The PDK used here is IHP SG13G2 with a modified .lib file: the timing, capacitance and power values were changed, while the .lef, .gds and wire RC files are unchanged. All results below are for the modified .lib, and differ from what the original PDK gives.

<file path="src/rtl/trap_pkg.sv">
// Shared types and constants for the trap entry/exit sequencer.
package trap_pkg;

    typedef enum logic [2:0] {
        ST_IDLE,
        ST_SAVE,
        ST_VECTOR,
        ST_HANDLER,
        ST_HALT
    } state_t;

    localparam int unsigned CAUSE_W  = 3;
    localparam int unsigned TRAPNR_W = 4;
    localparam int unsigned STATS_W  = 16;

    localparam logic [CAUSE_W-1:0] TRAP_PROT   = 3'd0;
    localparam logic [CAUSE_W-1:0] TRAP_PAGE   = 3'd1;
    localparam logic [CAUSE_W-1:0] TRAP_UART   = 3'd2;
    localparam logic [CAUSE_W-1:0] TRAP_TIMER  = 3'd3;
    localparam logic [CAUSE_W-1:0] TRAP_DOUBLE = 3'd4;

    localparam logic [15:0]  VEC_BASE_DEF  = 16'h0010;
    localparam int unsigned  VEC_SHIFT_DEF = 2;

endpackage

</file>
<file path="src/rtl/trap_cause_enc.sv">
// Lowest-set-bit encoder: 4-bit trap mask to 3-bit cause index (0 when mask is empty).
module trap_cause_enc
    import trap_pkg::*;
(
    input  logic [TRAPNR_W-1:0] mask,
    output logic [CAUSE_W-1:0]  idx_c
);

    always_comb begin
        idx_c = TRAP_PROT;
        if (mask[0]) begin
            idx_c = TRAP_PROT;
        end else if (mask[1]) begin
            idx_c = TRAP_PAGE;
        end else if (mask[2]) begin
            idx_c = TRAP_UART;
        end else if (mask[3]) begin
            idx_c = TRAP_TIMER;
        end
    end

endmodule

</file>
<file path="src/rtl/trap_sequencer.sv">
// Trap entry/exit sequencer: safe-point selection, EPC/cause capture, vectoring, reti, double-fault halt.
// Optional build macro TRAP_STATS_EN adds a saturating trap_count output.
module trap_sequencer
    import trap_pkg::*;
#(
    parameter int unsigned     PC_W      = 16,
    parameter logic [PC_W-1:0] VEC_BASE  = PC_W'(VEC_BASE_DEF),
    parameter int unsigned     VEC_SHIFT = VEC_SHIFT_DEF
) (
    input  logic                clk,
    input  logic                reset,
    input  logic                irq,
    input  logic                fault,
    input  logic [TRAPNR_W-1:0] trapnr,
    input  logic                instr_done,
    input  logic [PC_W-1:0]     pc_in,
    input  logic                reti,
    input  logic                ie_set,
    input  logic                ie_clr,
    output logic                deassert,
    output logic                flush,
    output logic                redirect,
    output logic [PC_W-1:0]     redirect_pc,
    output logic [PC_W-1:0]     epc,
    output logic [CAUSE_W-1:0]  cause,
    output logic                ie,
    output logic                in_trap,
    output logic                halted
`ifdef TRAP_STATS_EN
    ,
    output logic [STATS_W-1:0]  trap_count
`endif
);

    state_t              state, state_n;
    logic                pie, pie_n;
    logic                deassert_n, flush_n, redirect_n;
    logic [PC_W-1:0]     redirect_pc_n, epc_n;
    logic [CAUSE_W-1:0]  cause_n, enc_idx;
    logic                ie_n, in_trap_n, halted_n;

    function automatic logic [PC_W-1:0] vec_addr(input logic [CAUSE_W-1:0] idx);
        return VEC_BASE + (PC_W'(idx) << VEC_SHIFT);
    endfunction

    trap_cause_enc u_cause_enc (
        .mask  (trapnr),
        .idx_c (enc_idx)
    );

    // Outputs are registered: each state's strobes are computed one cycle early from the next state.
    always_comb begin
        state_n       = state;
        deassert_n    = 1'b0;
        flush_n       = 1'b0;
        redirect_n    = 1'b0;
        redirect_pc_n = redirect_pc;
        epc_n         = epc;
        cause_n       = cause;
        ie_n          = ie;
        pie_n         = pie;
        in_trap_n     = in_trap;
        halted_n      = halted;

        case (state)
            ST_IDLE: begin
                if (ie_clr) begin
                    ie_n = 1'b0;
                end else if (ie_set) begin
                    ie_n = 1'b1;
                end
                if (fault || (irq && ie && instr_done)) begin
                    state_n = ST_SAVE;
                    flush_n = 1'b1;
                end
            end
            ST_SAVE: begin
                epc_n         = pc_in;
                cause_n       = enc_idx;
                pie_n         = ie;
                ie_n          = 1'b0;
                in_trap_n     = 1'b1;
                redirect_n    = 1'b1;
                deassert_n    = 1'b1;
                redirect_pc_n = vec_addr(enc_idx);
                state_n       = ST_VECTOR;
            end
            ST_VECTOR: begin
                state_n = ST_HANDLER;
            end
            ST_HANDLER: begin
                // Handler-level enable writes go to pie so that reti restores them.
                if (ie_clr) begin
                    pie_n = 1'b0;
                end else if (ie_set) begin
                    pie_n = 1'b1;
                end
                if (fault) begin
                    cause_n       = TRAP_DOUBLE;
                    redirect_n    = 1'b1;
                    redirect_pc_n = vec_addr(TRAP_DOUBLE);
                    halted_n      = 1'b1;
                    state_n       = ST_HALT;
                end else if (reti) begin
                    redirect_n    = 1'b1;
                    redirect_pc_n = epc;
                    ie_n          = pie_n;
                    in_trap_n     = 1'b0;
                    state_n       = ST_IDLE;
                end
            end
            ST_HALT: begin
                state_n = ST_HALT;
            end
            default: begin
                state_n = ST_IDLE;
            end
        endcase
    end

    always_ff @(posedge clk) begin
        if (reset) begin
            state       <= ST_IDLE;
            deassert    <= 1'b0;
            flush       <= 1'b0;
            redirect    <= 1'b0;
            redirect_pc <= '0;
            epc         <= '0;
            cause       <= '0;
            ie          <= 1'b0;
            pie         <= 1'b0;
            in_trap     <= 1'b0;
            halted      <= 1'b0;
        end else begin
            state       <= state_n;
            deassert    <= deassert_n;
            flush       <= flush_n;
            redirect    <= redirect_n;
            redirect_pc <= redirect_pc_n;
            epc         <= epc_n;
            cause       <= cause_n;
            ie          <= ie_n;
            pie         <= pie_n;
            in_trap     <= in_trap_n;
            halted      <= halted_n;
        end
    end

`ifdef TRAP_STATS_EN
    // Counts trap entries (one per SAVE cycle), saturating.
    always_ff @(posedge clk) begin
        if (reset) begin
            trap_count <= '0;
        end else if ((state == ST_SAVE) && (trap_count != '1)) begin
            trap_count <= trap_count + STATS_W'(1);
        end
    end
`endif

endmodule

</file>
<file path="config.mk">
export PLATFORM = ihp-sg13g2
export DESIGN_NAME = trap_sequencer
export DESIGN_NICKNAME = d
export VERILOG_FILES = /design/src/rtl/trap_pkg.sv /design/src/rtl/trap_cause_enc.sv /design/src/rtl/trap_sequencer.sv
export SDC_FILE = /design/constraint.sdc
export NUM_CORES = 1
export LEC_CHECK = 0
export BUFFER_PORTS_ARGS = -buffer_cell sg13g2_buf_2
export CORE_MARGIN = 20
export CORE_UTILIZATION = 53
export CTS_BUF_LIST = sg13g2_buf_4
export DETAILED_ROUTE_END_ITERATION = 8
export LIB_FILES = /design/modified/sg13g2_stdcell_typ_1p20V_25C.lib
export PLACE_DENSITY = 0.84
export REMOVE_ABC_BUFFERS = 1
export SLEW_MARGIN = 25
export SYNTH_ARGS = -nofsm -noshare
export SYNTH_HDL_FRONTEND = slang
export SYNTH_SLANG_ARGS = --single-unit
</file>
<file path="constraint.sdc">
create_clock -name clk -period 1 [get_ports clk]
set_input_delay 0 -clock clk [delete_from_list [all_inputs] [get_ports clk]]
set_output_delay 0 -clock clk [all_outputs]
set_load 0.02 [all_outputs]
</file>
<file path="ihp-sg13g2_excerpts/config.mk">
# Some lines of ihp-sg13g2/config.mk
# A value set with ?= is a default, which the design's own settings replace.
export DONT_USE_CELLS += \
sg13g2_lgcp_1 \
sg13g2_sighold \
sg13g2_slgcp_1 \
sg13g2_dfrbp_2
export IO_PLACER_V ?= Metal2
export IO_PLACER_H ?= Metal3
export MIN_ROUTING_LAYER    ?= Metal2
export MAX_ROUTING_LAYER    ?= Metal5
</file>
<file path="ihp-sg13g2_excerpts/tech.lef">
# Some lines of ihp-sg13g2/lef/sg13g2_tech.lef
LAYER Metal1
  TYPE ROUTING ;
  DIRECTION HORIZONTAL ;
  PITCH 0.42 ;
  WIDTH 0.16 ;
END Metal1
LAYER Metal2
  TYPE ROUTING ;
  DIRECTION VERTICAL ;
  PITCH 0.48 ;
  WIDTH 0.20 ;
END Metal2
LAYER Metal3
  TYPE ROUTING ;
  DIRECTION HORIZONTAL ;
  PITCH 0.42 ;
  WIDTH 0.20 ;
END Metal3
LAYER Metal4
  TYPE ROUTING ;
  DIRECTION VERTICAL ;
  PITCH 0.48 ;
  WIDTH 0.20 ;
END Metal4
LAYER Metal5
  TYPE ROUTING ;
  DIRECTION HORIZONTAL ;
  PITCH 0.42 ;
  WIDTH 0.20 ;
END Metal5
# Some lines of ihp-sg13g2/lef/sg13g2_stdcell.lef
SITE CoreSite
  CLASS CORE ;
  SIZE 0.48 BY 3.78 ;
END CoreSite
</file>
<file path="ihp-sg13g2_excerpts/setRC.tcl">
# Some lines of ihp-sg13g2/setRC.tcl
# kohm/um and pF/um, for estimates until the routed wires are extracted.
set_layer_rc -layer Metal2 -resistance 2.53519E-03 -capacitance 1.69121E-04
set_layer_rc -layer Metal3 -resistance 1.54329E-03 -capacitance 1.82832E-04
set_layer_rc -layer Metal4 -resistance 6.31424E-04 -capacitance 1.66454E-04
set_layer_rc -layer Metal5 -resistance 6.84051E-04 -capacitance 8.57431E-05
set_wire_rc -signal -resistance 2.07259E-03 -capacitance 1.73072E-04
set_wire_rc -clock -resistance 2.48603E-03 -capacitance 1.44812E-04
</file>
<file path="ihp-sg13g2_excerpts/modified/cells.lib">
/* Modified .lib (not the original IHP SG13G2 values) */
/* An excerpt, not the whole library; the values are the modified ones that the flow read. Cells:
   for some kinds of gate, the type with the most instances after synthesis of the first run. It
   also covers part of the worst setup path after synthesis of the first run. Some of that path's
   arcs have their delay table, with only the index points near the path's slews and loads. Where
   several tables fit an arc's edges, the slowest sets its delay; tables that set no delay on this
   path are left out. Further tables are examples, with their first few index points only. Other
   cells, attributes and tables are omitted. */
/* /design/modified/sg13g2_stdcell_typ_1p20V_25C.lib (modified) */
library (sg13g2_stdcell_typ_1p20V_25C) {
  delay_model : table_lookup;
  capacitive_load_unit (1,pf);
  leakage_power_unit : "1pW";
  time_unit : "1ns";
  voltage_unit : "1V";
  nom_voltage : 1.2;
  power_lut_template (POWER_7x7ds1) {
    variable_1 : input_transition_time;
    variable_2 : total_output_net_capacitance;
  }
  lu_table_template (TIMING_DELAY_7x7ds1) {
    variable_1 : input_net_transition;
    variable_2 : total_output_net_capacitance;
  }
  power_lut_template (passive_POWER_7x1ds1) {
    variable_1 : input_transition_time;
  }
  cell (sg13g2_a21o_1) {
    area : 12.7008;
    pin (X) {
      direction : "output";
      function : "((A1*A2)+B1)";
      max_capacitance : 0.3;
      timing () {
        related_pin : "B1";
        timing_sense : positive_unate;
        timing_type : combinational;
        when : "(A1 * !A2)";
        cell_fall (TIMING_DELAY_7x7ds1) {
          index_1 ("0.0186, 0.0966");
          index_2 ("0.001, 0.0234");
          values ( \
            "0.10907, 0.187251", \
            "0.148286, 0.226917" \
          );
        }
      }
    }
    pin (A1) {
      direction : "input";
      capacitance : 0.00277193;
    }
    pin (A2) {
      direction : "input";
      capacitance : 0.00286349;
    }
    pin (B1) {
      direction : "input";
      capacitance : 0.00268426;
    }
  }
  cell (sg13g2_a21oi_1) {
    area : 9.072;
    cell_leakage_power : 111.043;
    pin (Y) {
      direction : "output";
      function : "!((A1*A2)+B1)";
      max_capacitance : 0.3;
      internal_power () {
        related_pin : "B1";
        rise_power (POWER_7x7ds1) {
          index_1 ("0.0186, 0.0966");
          index_2 ("0.001, 0.0234, 0.039");
          values ( \
            "0.00277802, 0.0033323, 0.00328117", \
            "0.00270439, 0.00302401, 0.00308351" \
          );
        }
      }
    }
    pin (A1) {
      direction : "input";
      capacitance : 0.0030742;
    }
    pin (A2) {
      direction : "input";
      capacitance : 0.00311048;
    }
    pin (B1) {
      direction : "input";
      capacitance : 0.00293586;
    }
  }
  cell (sg13g2_a21oi_2) {
    area : 14.5152;
    pin (Y) {
      direction : "output";
      function : "!((A1*A2)+B1)";
      max_capacitance : 0.6;
      timing () {
        related_pin : "A2";
        timing_sense : negative_unate;
        timing_type : combinational;
        cell_rise (TIMING_DELAY_7x7ds1) {
          index_1 ("0.0186, 0.0966, 0.174");
          index_2 ("0.001, 0.0468");
          values ( \
            "0.0617044, 0.224725", \
            "0.0950438, 0.264816", \
            "0.114387, 0.298496" \
          );
        }
      }
    }
    pin (A1) {
      direction : "input";
      capacitance : 0.0059293;
    }
    pin (A2) {
      direction : "input";
      capacitance : 0.00620189;
    }
    pin (B1) {
      direction : "input";
      capacitance : 0.00575291;
    }
  }
  cell (sg13g2_and3_1) {
    area : 12.7008;
    cell_leakage_power : 140.796;
    pin (X) {
      direction : "output";
      function : "(A*B*C)";
      max_capacitance : 0.3;
      timing () {
        related_pin : "A";
        timing_sense : positive_unate;
        timing_type : combinational;
        cell_rise (TIMING_DELAY_7x7ds1) {
          index_1 ("0.0186, 0.0966, 0.174");
          index_2 ("0.001, 0.0234");
          values ( \
            "0.0970924, 0.178749", \
            "0.131436, 0.213643", \
            "0.156437, 0.240302" \
          );
        }
      }
    }
    pin (A) {
      direction : "input";
      capacitance : 0.00243429;
    }
    pin (B) {
      direction : "input";
      capacitance : 0.00241383;
    }
    pin (C) {
      direction : "input";
      capacitance : 0.00242158;
    }
  }
  cell (sg13g2_buf_1) {
    area : 7.2576;
    cell_leakage_power : 99.2853;
    pin (X) {
      direction : "output";
      function : "A";
      max_capacitance : 0.3;
    }
    pin (A) {
      direction : "input";
      capacitance : 0.00212759;
    }
  }
  cell (sg13g2_buf_4) {
    area : 14.5152;
    pin (X) {
      direction : "output";
      function : "A";
      max_capacitance : 1.2;
      timing () {
        related_pin : "A";
        timing_sense : positive_unate;
        timing_type : combinational;
        cell_fall (TIMING_DELAY_7x7ds1) {
          index_1 ("0.0186, 0.0966");
          index_2 ("0.001, 0.0936");
          values ( \
            "0.0580735, 0.117781", \
            "0.0928559, 0.153501" \
          );
        }
      }
    }
    pin (A) {
      direction : "input";
      capacitance : 0.00348002;
    }
  }
  cell (sg13g2_dfrbpq_1) {
    area : 48.9888;
    cell_leakage_power : 566.673;
    pin (Q) {
      direction : "output";
      function : "IQ";
      max_capacitance : 0.3;
      timing () {
        related_pin : "CLK";
        timing_sense : non_unate;
        timing_type : rising_edge;
        cell_fall (TIMING_DELAY_7x7ds1) {
          index_1 ("0.0186, 0.0966, 0.174");
          index_2 ("0.001, 0.0234, 0.039");
          values ( \
            "0.118799, 0.161021, 0.187673", \
            "0.147758, 0.190077, 0.216834", \
            "0.167226, 0.209522, 0.236251" \
          );
        }
      }
    }
    pin (CLK) {
      direction : "input";
      capacitance : 0.00304665;
      internal_power () {
        rise_power (passive_POWER_7x1ds1) {
          index_1 ("0.0186, 0.0966");
          values ( \
            "0.0153551, 0.0148181" \
          );
        }
      }
    }
    pin (D) {
      direction : "input";
      capacitance : 0.00156158;
    }
    pin (RESET_B) {
      direction : "input";
      capacitance : 0.00559533;
    }
    ff (IQ,IQN) {
      clear : "RESET_B'";
      clocked_on : "CLK";
      next_state : "D";
    }
  }
  cell (sg13g2_inv_1) {
    area : 5.4432;
    cell_leakage_power : 71.8236;
    pin (Y) {
      direction : "output";
      function : "!(A)";
      max_capacitance : 0.3;
      timing () {
        related_pin : "A";
        timing_sense : negative_unate;
        timing_type : combinational;
        cell_rise (TIMING_DELAY_7x7ds1) {
          index_1 ("0.0186, 0.0966");
          index_2 ("0.001, 0.0234");
          values ( \
            "0.0133671, 0.055183", \
            "0.0258917, 0.0827964" \
          );
        }
      }
    }
    pin (A) {
      direction : "input";
      capacitance : 0.00306817;
    }
  }
  cell (sg13g2_mux2_1) {
    area : 18.144;
    cell_leakage_power : 231.559;
    pin (X) {
      direction : "output";
      function : "(!S*A0)+(S*A1)";
      max_capacitance : 0.3;
      timing () {
        related_pin : "A0";
        timing_sense : positive_unate;
        timing_type : combinational;
        cell_rise (TIMING_DELAY_7x7ds1) {
          index_1 ("0.0186, 0.0966");
          index_2 ("0.001, 0.0234, 0.039");
          values ( \
            "0.0863164, 0.163473, 0.211971", \
            "0.125117, 0.202637, 0.251241" \
          );
        }
      }
    }
    pin (A0) {
      direction : "input";
      capacitance : 0.00311422;
    }
    pin (A1) {
      direction : "input";
      capacitance : 0.00323076;
    }
    pin (S) {
      direction : "input";
      capacitance : 0.00565635;
    }
  }
  cell (sg13g2_nand2_1) {
    area : 7.2576;
    cell_leakage_power : 95.0574;
    pin (Y) {
      direction : "output";
      function : "!(A*B)";
      max_capacitance : 0.3;
      internal_power () {
        related_pin : "B";
        rise_power (POWER_7x7ds1) {
          index_1 ("0.0186, 0.0966, 0.174");
          index_2 ("0.001, 0.0234");
          values ( \
            "0.0028005, 0.00301232", \
            "0.00258148, 0.00281688", \
            "0.00274851, 0.00272835" \
          );
        }
      }
    }
    pin (A) {
      direction : "input";
      capacitance : 0.00363627;
    }
    pin (B) {
      direction : "input";
      capacitance : 0.00375243;
    }
  }
  cell (sg13g2_nand2b_2) {
    area : 14.5152;
    pin (Y) {
      direction : "output";
      function : "!(!A_N*B)";
      max_capacitance : 0.6;
      timing () {
        related_pin : "A_N";
        timing_sense : positive_unate;
        timing_type : combinational;
        cell_fall (TIMING_DELAY_7x7ds1) {
          index_1 ("0.0186, 0.0966");
          index_2 ("0.001, 0.0468");
          values ( \
            "0.0698973, 0.156233", \
            "0.101581, 0.188104" \
          );
        }
      }
    }
    pin (A_N) {
      direction : "input";
      capacitance : 0.0027716;
    }
    pin (B) {
      direction : "input";
      capacitance : 0.00707573;
    }
  }
  cell (sg13g2_nor2_1) {
    area : 7.2576;
    cell_leakage_power : 58.0465;
    pin (Y) {
      direction : "output";
      function : "!(A+B)";
      max_capacitance : 0.3;
      timing () {
        related_pin : "A";
        timing_sense : negative_unate;
        timing_type : combinational;
        cell_rise (TIMING_DELAY_7x7ds1) {
          index_1 ("0.0186, 0.0966");
          index_2 ("0.001, 0.0234, 0.039");
          values ( \
            "0.04027, 0.166, 0.252188", \
            "0.0629862, 0.195878, 0.282356" \
          );
        }
      }
    }
    pin (A) {
      direction : "input";
      capacitance : 0.00304068;
    }
    pin (B) {
      direction : "input";
      capacitance : 0.00291906;
    }
  }
  cell (sg13g2_o21ai_1) {
    area : 9.072;
    cell_leakage_power : 165.898;
    pin (Y) {
      direction : "output";
      function : "!((A1+A2)*B1)";
      max_capacitance : 0.3;
      timing () {
        related_pin : "A1";
        timing_sense : negative_unate;
        timing_type : combinational;
        cell_rise (TIMING_DELAY_7x7ds1) {
          index_1 ("0.0186, 0.0966");
          index_2 ("0.001, 0.0234");
          values ( \
            "0.043447, 0.145358", \
            "0.0619764, 0.166421" \
          );
        }
      }
    }
    pin (A1) {
      direction : "input";
      capacitance : 0.00448416;
    }
    pin (A2) {
      direction : "input";
      capacitance : 0.004443;
    }
    pin (B1) {
      direction : "input";
      capacitance : 0.00426881;
    }
  }
  cell (sg13g2_or2_1) {
    area : 9.072;
    cell_leakage_power : 114.895;
    pin (X) {
      direction : "output";
      function : "(A+B)";
      max_capacitance : 0.3;
      timing () {
        related_pin : "A";
        timing_sense : positive_unate;
        timing_type : combinational;
        cell_rise (TIMING_DELAY_7x7ds1) {
          index_1 ("0.0186, 0.0966, 0.174");
          index_2 ("0.001, 0.0234, 0.039");
          values ( \
            "0.038893, 0.0844153, 0.114384", \
            "0.064536, 0.110419, 0.140425", \
            "0.0810729, 0.127556, 0.157533" \
          );
        }
      }
    }
    pin (A) {
      direction : "input";
      capacitance : 0.00286375;
    }
    pin (B) {
      direction : "input";
      capacitance : 0.00266466;
    }
  }
  cell (sg13g2_tiehi) {
    area : 7.2576;
    cell_leakage_power : 41.2269;
    pin (L_HI) {
      direction : "output";
      function : "1";
    }
  }
}
</file>
The following results are with the modified .lib, not the original.
=== Use of the excerpt's cells after synthesis of the first run ===
{| class="wikitable"
|+ Instances and area
! library cell !! count !! area of all instances (µm²)
|-
| dfrbpq_1 || 45 || 2,204.5
|-
| nand2_1 || 38 || 275.8
|-
| nor2_1 || 28 || 203.2
|-
| a21oi_1 || 23 || 208.7
|-
| buf_1 || 6 || 43.5
|-
| o21ai_1 || 5 || 45.4
|-
| a21oi_2 || 2 || 29.0
|-
| buf_4 || 2 || 29.0
|-
| a21o_1 || 2 || 25.4
|-
| or2_1 || 2 || 18.1
|-
| mux2_1 || 1 || 18.1
|-
| nand2b_2 || 1 || 14.5
|-
| and3_1 || 1 || 12.7
|-
| tiehi || 1 || 7.3
|-
| inv_1 || 1 || 5.4
|-
| other types (14) || 43 || 520.1
|-
| total || 201 || 3,660.9
|}

=== Cell delays on the worst setup path before layout of the first run ===
No wires, ideal clock.

* Path type: reg-to-reg
* Launch clock arrival: 0.0000 ns

{| class="wikitable"
|+ Arc by arc
! library cell !! timing arc !! transitions !! slew at the input (ns) !! load (pF) !! arc delay (ns) !! arrival at the output (ns)
|-
| dfrbpq_1 || CLK->Q || rise->fall || 0.0000 || 0.0234 || 0.1540 || 0.1540
|-
| nand2b_2 || A_N->Y || fall->fall || 0.0605 || 0.0293 || 0.1404 || 0.2944
|-
| a21o_1 || B1->X || fall->fall || 0.0824 || 0.0033 || 0.1493 || 0.4437
|-
| buf_4 || A->X || fall->fall || 0.0355 || 0.0340 || 0.0870 || 0.5307
|-
| a21o_1 || B1->X || fall->fall || 0.0380 || 0.0061 || 0.1367 || 0.6674
|-
| a21oi_2 || A2->Y || fall->rise || 0.0444 || 0.0016 || 0.0747 || 0.7421
|}

* Arrival: 0.7421 ns
* Required time: 0.9019 ns
* Setup slack: 0.1598 ns

The following results are with the modified .lib, not the original.
==> metrics, run 1 <==
Post-Route Skew 0.00483 ns; Metal4 Usage GRT 0%; unrepaired setup endpoints after global routing false; Via Count approximately 1800; Place WS 0.0619 ns; DRC 0; DR pass1 iterations 4; Psw between 700 and 800 µW; core box area 6550 µm²; slack of the critical path 0.0680 ns; Cell variety after synth 29; number of DRC markers in iteration 0 96; portion of total power attributed to the clock network 17.2%; CTS Buffer Depth 2; Worst Hold Class primary input to register; Metal3 Use GR 9.44%; post-detail-place hpwl 6050 µm; routed vias/inst 5.10; drt total wl 7990 µm; worst endpoint data arrival time between 1 and 1.5 ns; outcome finished clean; ANT cells 0; gr usage total ~7.4%; worst setup path category primary input to register; Leakage Power 0.106 µW; # fillers 291; fin util 76.9%; number of buffers created by CTS 9; CP max stage cell dlygate4sd3_1; Final Hold Vio Count 0; CP endpoint kind register; worst-path maximum fanout 5; CTS sink count 45; switch share around 14%; final net count ~380; Synth Register Bits 45; crit-path max cell delay 0.33 ns; io pins 69; clock latency on the worst-skew pair 0.20 ns; Final Max Tran Viols 0; placed instance count 322; final setup fails 0; Tapcell Cnt 0; largest net degree at the start of global routing 9; Layout area overhead 37.6%; Crit path buffers/inverters 3; Placer Congestion ~0.52; Seq/Total Area, Yosys 60.2%; Worst setup SP type primary input; Max-Cap Viols 0; YS warnings 1; routed wire length per instance around 23 µm; synthesized area ~3700 µm²; Total Neg Setup Slack 0 ns; clock root cell buf_4; Overflow after GRT 0; vias in the first global route 1793; Initial Util 55.9%; Most Crowded Layer GR Metal2; delay-heaviest family, CP buffers and inverters; Final Non-Filler Cells ~350; IO Port Bufs 68; post-route ant nets 0; Crit path top cell by count buf_2; cell-internal power about 4200 µW; max-fanout violation count 0; fin crit share 93.2%; first-pass GRT wire length 12300 µm; worst-path cell chain dlygate4sd3_1, buf_2, nand2b_1, nor3_2, buf_2, a22oi_1, a21oi_1; Slew HR 93.6%; Seq pwr share 72.5%; Tmin final around 0.93 ns; Cell Pwr Density 978 nW/µm²; synthesized instance count approximately 200; H-tree Lvls 3; initial antenna violation count 0; routing usage on Metal2 21.6%; combinational fraction of design power 10.3%; Req. time, crit path 1.10 ns; CTS tree built; DIE AREA between 15000 and 20000 µm²; worst slew pin tran 0.159 ns; DIE HEIGHT between 100 and 150 µm; share of layout cells above drive strength 1 between 20 and 30%; Post-Syn Area per Cell about 18 µm²; f_max between 1000 and 1500 MHz; Cell Rows 21; Worst-path clk slew 0.04 ns; VDD IR max a little over 8000 µV; Die W 123 µm
-- timing repair --
action / 4_1_cts / 5_1_grt
resized for setup: 0 / 7
hold buffers: 18 / 0
endpoints found under the setup margin: 0 / 19
setup buffers: 0 / 0
endpoints found under the hold margin: 19 / 0
-- power by group through the flow --
stage / clock [µW] / combinational [µW] / sequential [µW]
3_5_place_dp: 0 / 441 / 3610
5_1_grt: 928 / 549 / 3580
4_1_cts: 866 / 496 / 3570
6_report: 849 / 507 / 3570
2_1_floorplan: 0 / 180 / 3650
3_3_place_gp: 0 / 433 / 3610
-- sequential cells by signal, indices dropped and copies added, names as in the netlist, 3 cells and up --
signal	cells
cause	3
epc	16
redirect_pc	16
state	3
-- worst paths after layout --
path                                             startpoint                          end  slack (ns)  cells after the start
worst max-delay path                                  fault  redirect_pc[2]$_SDFFE_PP0P_        0.07                      7
worst min register to register  redirect_pc[5]$_SDFFE_PP0P_  redirect_pc[5]$_SDFFE_PP0P_        0.25                      2
worst max register to register        state[0]$_SDFFE_PP0P_  redirect_pc[2]$_SDFFE_PP0P_        0.10                      5
worst min-delay path                              trapnr[1]  redirect_pc[3]$_SDFFE_PP0P_        0.02                      3
-- per-stage QoR --
step	cell area [µm²]	hold slack, ns	power (µW)
finish	5040	0.0212	4930
global route	5040	0.00920	5050
CTS	5020	0.00684	4930
detailed placement	4580	0.164	4060
global placement	4580	0.161	4040
floorplan	3780	0.0458	3830
-- placed cells by master, fill, tap and decap left out --
cell and instances:
a21o_1 1, a21o_2 1, a21oi_1 23, a21oi_2 2, a221oi_1 1, a22oi_1 16
and2_1 1, and3_1 1, buf_1 15, buf_2 75, buf_4 10, dfrbpq_1 45
dlygate4sd3_1 18, inv_1 4, mux2_1 1, nand2_1 38, nand2b_1 4, nand2b_2 1
nand3b_1 1, nor2_1 27, nor2_2 3, nor2b_1 3, nor3_1 4, nor3_2 2
nor4_1 1, o21ai_1 5, or2_1 2, or2_2 1, or4_1 1, tiehi 45
-- synth_stat cells --
| master | number | area share, % |
|---|---|---|
| a21oi_2 | 2 | 0.79 |
| nor3_1 | 5 | 1.2 |
| nand2_1 | 38 | 7.5 |
| a22oi_1 | 16 | 4.7 |
| nor2_1 | 28 | 5.6 |
| or2_1 | 2 | 0.50 |
| dfrbpq_1 | 45 | 60 |
| nand3b_1 | 1 | 0.35 |
| o21ai_1 | 5 | 1.2 |
| mux2_1 | 1 | 0.50 |
| buf_1 | 6 | 1.2 |
| tiehi | 1 | 0.20 |
| nor2_2 | 2 | 0.59 |
| a21o_1 | 2 | 0.69 |
| nand2b_1 | 4 | 0.99 |
| inv_1 | 1 | 0.15 |
| a21oi_1 | 23 | 5.7 |
| buf_8 | 5 | 3.2 |
| or4_1 | 1 | 0.40 |
| nor2b_1 | 3 | 0.74 |
| nor3_2 | 1 | 0.45 |
| buf_2 | 1 | 0.25 |
| and2_1 | 1 | 0.25 |
| nand2b_2 | 1 | 0.40 |
| buf_4 | 2 | 0.79 |
| a221oi_1 | 1 | 0.40 |
| and3_1 | 1 | 0.35 |
| nor4_1 | 1 | 0.30 |
| or2_2 | 1 | 0.30 |
-- cell type report --
cell class	count	area, µm²	area share [%]
flip-flops and latches	45	2200	43.8
multi-input cells	140	1260	25.0
repair buffers	109	1100	21.8
tie cells	45	327	6.48
clock buffers	9	131	2.59
clock inverters	3	16.3	0.324
inverters	1	5.44	0.108
-- worst reg2reg max path: stages (launching register included) --
cell	delay, ns
dfrbpq_1	0.21
nand2_1	0.10
nor3_2	0.15
buf_2	0.14
a22oi_1	0.10
a21oi_1	0.11
-- metal layers --
| layer | vias up | wire (µm) | part of all wire (%) |
|---|---|---|---|
| Metal1 | 970 | - | - |
| Metal4 | 0 | 276 | 3.5 |
| Metal5 | - | 0 | 0 |
| Metal3 | 43 | 2860 | 36 |
| Metal2 | 782 | 4850 | 61 |
-- logic make-up after synthesis --
kind of cell | count (synthesis) | synth area share (%)
and+or+nand+nor | 90 | 19.9
AOI/OAI and AO/OA | 49 | 13.6
DFF | 45 | 60.2
buffers and inverters | 15 | 5.60
muxes | 1 | 0.496
other | 1 | 0.198
Power figures use the tool's default switching activity.
==> inputs of run 2 (changes only) <==
--- a/config.mk
+++ b/config.mk
@@ -7,11 +7,11 @@
 export LEC_CHECK = 0
 export BUFFER_PORTS_ARGS = -buffer_cell sg13g2_buf_2
 export CORE_MARGIN = 20
-export CORE_UTILIZATION = 53
+export CORE_UTILIZATION = 47
 export CTS_BUF_LIST = sg13g2_buf_4
 export DETAILED_ROUTE_END_ITERATION = 8
 export LIB_FILES = /design/modified/sg13g2_stdcell_typ_1p20V_25C.lib
-export PLACE_DENSITY = 0.84
+export PLACE_DENSITY = 0.78
 export REMOVE_ABC_BUFFERS = 1
 export SLEW_MARGIN = 25
 export SYNTH_ARGS = -nofsm -noshare
==> constraint.sdc (replaced) <==
create_clock -name clk -period 0.8 [get_ports clk]
set_input_delay 0 -clock clk [delete_from_list [all_inputs] [get_ports clk]]
set_output_delay 0 -clock clk [all_outputs]
set_load 0.02 [all_outputs]
The following results are with the modified .lib, not the original.
==> run 2 against run 1 <==
The flow now finishes with violations (negative setup slack). Critical path depth shrank 1. Design area grew 2.8%. Global-route usage decreased by 0.63 points. Wire length decreased by 0.64%. Combinational power increased by 40%. Via count is 0.17% higher. Sequential share of layout area shrank 1.1 points. Flip-flop and latch count unchanged. Critical endpoint is now redirect_pc[9]$_SDFFE_PP0P_. Largest power group unchanged.
==> metrics, run 2 (same netlist as run 1, synthesis figures left out) <==
io pins 69 (unchanged); Via Count 1798 (+0.17%); DR pass1 iterations 5 (+1); drt total wl 7940 µm (-0.64%); outcome finished with violations; failing checks negative setup slack; share of layout cells above drive strength 1 29.6% (+2.6 points); worst setup path category register to register; Req. time, crit path 0.91 ns (-0.19 ns); Final Hold Vio Count 0 (unchanged); routed wire length per instance 22.4 µm (-1.5%); CTS Buffer Depth 2 (unchanged); Tapcell Cnt 0 (unchanged); Worst Hold Class primary input to register; Place WS 0.00180 ns (-0.0601 ns); cell-internal power 5350 µW (+27%); portion of total power attributed to the clock network 16.8% (-0.4 points); Seq pwr share 71.8% (-0.7 points); unrepaired setup endpoints after global routing true; Worst-path clk slew 0.04 ns (about the same); gr usage total 6.73% (-0.63 points); clock root cell buf_4; most common cell after layout, fill and taps aside buf_2; Psw 865 µW (+23%); number of DRC markers in iteration 0 76 (-21%); post-route cell area 5180 µm² (+2.8%); clock latency on the worst-skew pair 0.20 ns (about the same); worst endpoint data arrival time 0.91 ns (-0.12 ns); initial antenna violation count 0 (unchanged); worst slew pin tran 0.160 ns (+0.000440 ns); CTS sink count 45 (unchanged); Leakage Power 0.139 µW (+31%); most frequent cells in the layout 75 x buf_2, 45 x tiehi, 43 x dfrbpq_1; DRC 0 (unchanged); Cell Rows 22 (+4.8%); Slew HR 93.6% (about the same); CTS tree built; Die W 128 µm (+4.2%); final hold slack 0.00840 ns (-0.0128 ns); combinational fraction of design power 11.4% (+1.1 points); Overflow after GRT 0 (unchanged); core box area 7300 µm² (+11%); ANT cells 0 (unchanged); Worst setup SP type register; VDD IR max 9400 µV (+14%); Placer Congestion 0.524 (+0.71%); Post-DP Area 4710 µm² (+2.9%); switch share 13.9% (-0.30 points); first-pass GRT wire length 12000 µm (-3.0%); fin util 70.9% (-5.9 points); worst-path maximum fanout 8 (+3); routed vias/inst 5.06 (-0.68%); Post-Route Skew 0.00370 ns (-0.00112 ns); f_max 1240 MHz; Max-Cap Viols 0 (unchanged); Layout area overhead 41.5%; final setup fails 2 (+2); max-fanout violation count 0 (unchanged); post-route ant nets 0 (unchanged); Initial Util 50.1% (-5.7 points); number of buffers created by CTS 9 (unchanged); slack of the critical path -0.00922 ns (-0.0772 ns); vias in the first global route 1846 (+3.0%); Tmin final 0.809 ns; Largest regs epc x16, redirect_pc x16; H-tree Lvls 3 (unchanged); post-detail-place hpwl 6070 µm (+0.30%); Final Power 6220 µW (+26%); DIE HEIGHT 128 µm (+4.2%); # fillers 335 (+15%); fin crit share 101%; IO Port Bufs 68 (unchanged); CP endpoint kind register; largest net degree at the start of global routing 9 (unchanged); final net count 382 (+0.79%); Cell Pwr Density 1200 nW/µm² (+23%); DIE AREA 16500 µm² (+8.5%); Final Max Tran Viols 0 (unchanged)
-- run 2: changes by cell type in the layout (fill, tap and decap cells not counted) --
cell / before / now
dfrbpq_1: 45 / 43
buf_4: 10 / 12
dfrbpq_2: 0 / 2
a21o_1: 1 / 2
a21o_2: 1 / 0
buf_8: 0 / 7
dlygate4sd3_1: 18 / 17
buf_1: 15 / 10
-- run 2: layout make-up --
cell class | count | area, µm² | share of cell area (%)
flip-flops and latches | 45 | 2210 | 42.6
clock buffers | 9 | 131 | 2.52
inverters | 1 | 5.44 | 0.105
tie cells | 45 | 327 | 6.30
multi-input cells | 140 | 1260 | 24.2
clock inverters | 3 | 16.3 | 0.315
repair buffers | 112 | 1240 | 23.9
-- run 2: final timing paths --
path / slack (ns) / from / end / cells past startpoint
worst max-delay path: -0.009 / state[2]$_SDFFE_PP0P_ / redirect_pc[9]$_SDFFE_PP0P_ / 6
worst min-delay path: 0.008 / trapnr[1] / cause[1]$_SDFFE_PP0P_ / 3
worst max register to register: -0.009 / state[2]$_SDFFE_PP0P_ / redirect_pc[9]$_SDFFE_PP0P_ / 6
worst min register to register: 0.26 / halted$_SDFFE_PP0P_ / halted$_SDFFE_PP0P_ / 2
-- run 2: worst max-delay path, stage by stage (launching register included) --
cell and delay [ns]:
dfrbpq_1 0.14, buf_2 0.10, nor3_2 0.14, buf_2 0.11, buf_8 0.08, a22oi_1 0.08
nor2_1 0.07
-- run 2: routing by layer --
layer | wire, µm | track usage, % | vias to the layer above
Metal5 | 0 | 0 | -
Metal2 | 4760 | 19.1 | 790
Metal3 | 3000 | 9.09 | 26
Metal1 | - | - | 982
Metal4 | 180 | 0 | 0
-- run 2: timing repair --
| item | CTS | global route |
|---|---|---|
| setup buffers | 1 | 1 |
| endpoints found under the setup margin | 11 | 25 |
| hold buffers | 17 | 0 |
| pin swaps | 1 | 5 |
| endpoints found under the hold margin | 18 | 0 |
| resized for setup | 3 | 3 |
-- run 2: power groups by stage --
stage	clock (µW)	combinational [µW]	sequential (µW)
finish	1040	708	4470
global route	1160	765	4470
detailed placement	0	635	4510
global placement	0	625	4510
CTS	1070	705	4460
floorplan	0	225	4570
-- run 2: per-stage QoR --
step / setup TNS (ns) / instances
after global routing: -0.661 / 355
after detailed placement: 0 / 324
after CTS: 0 / 354
after floorplan: -2.20 / 231
after global placement: 0 / 324
final: -0.0125 / 355
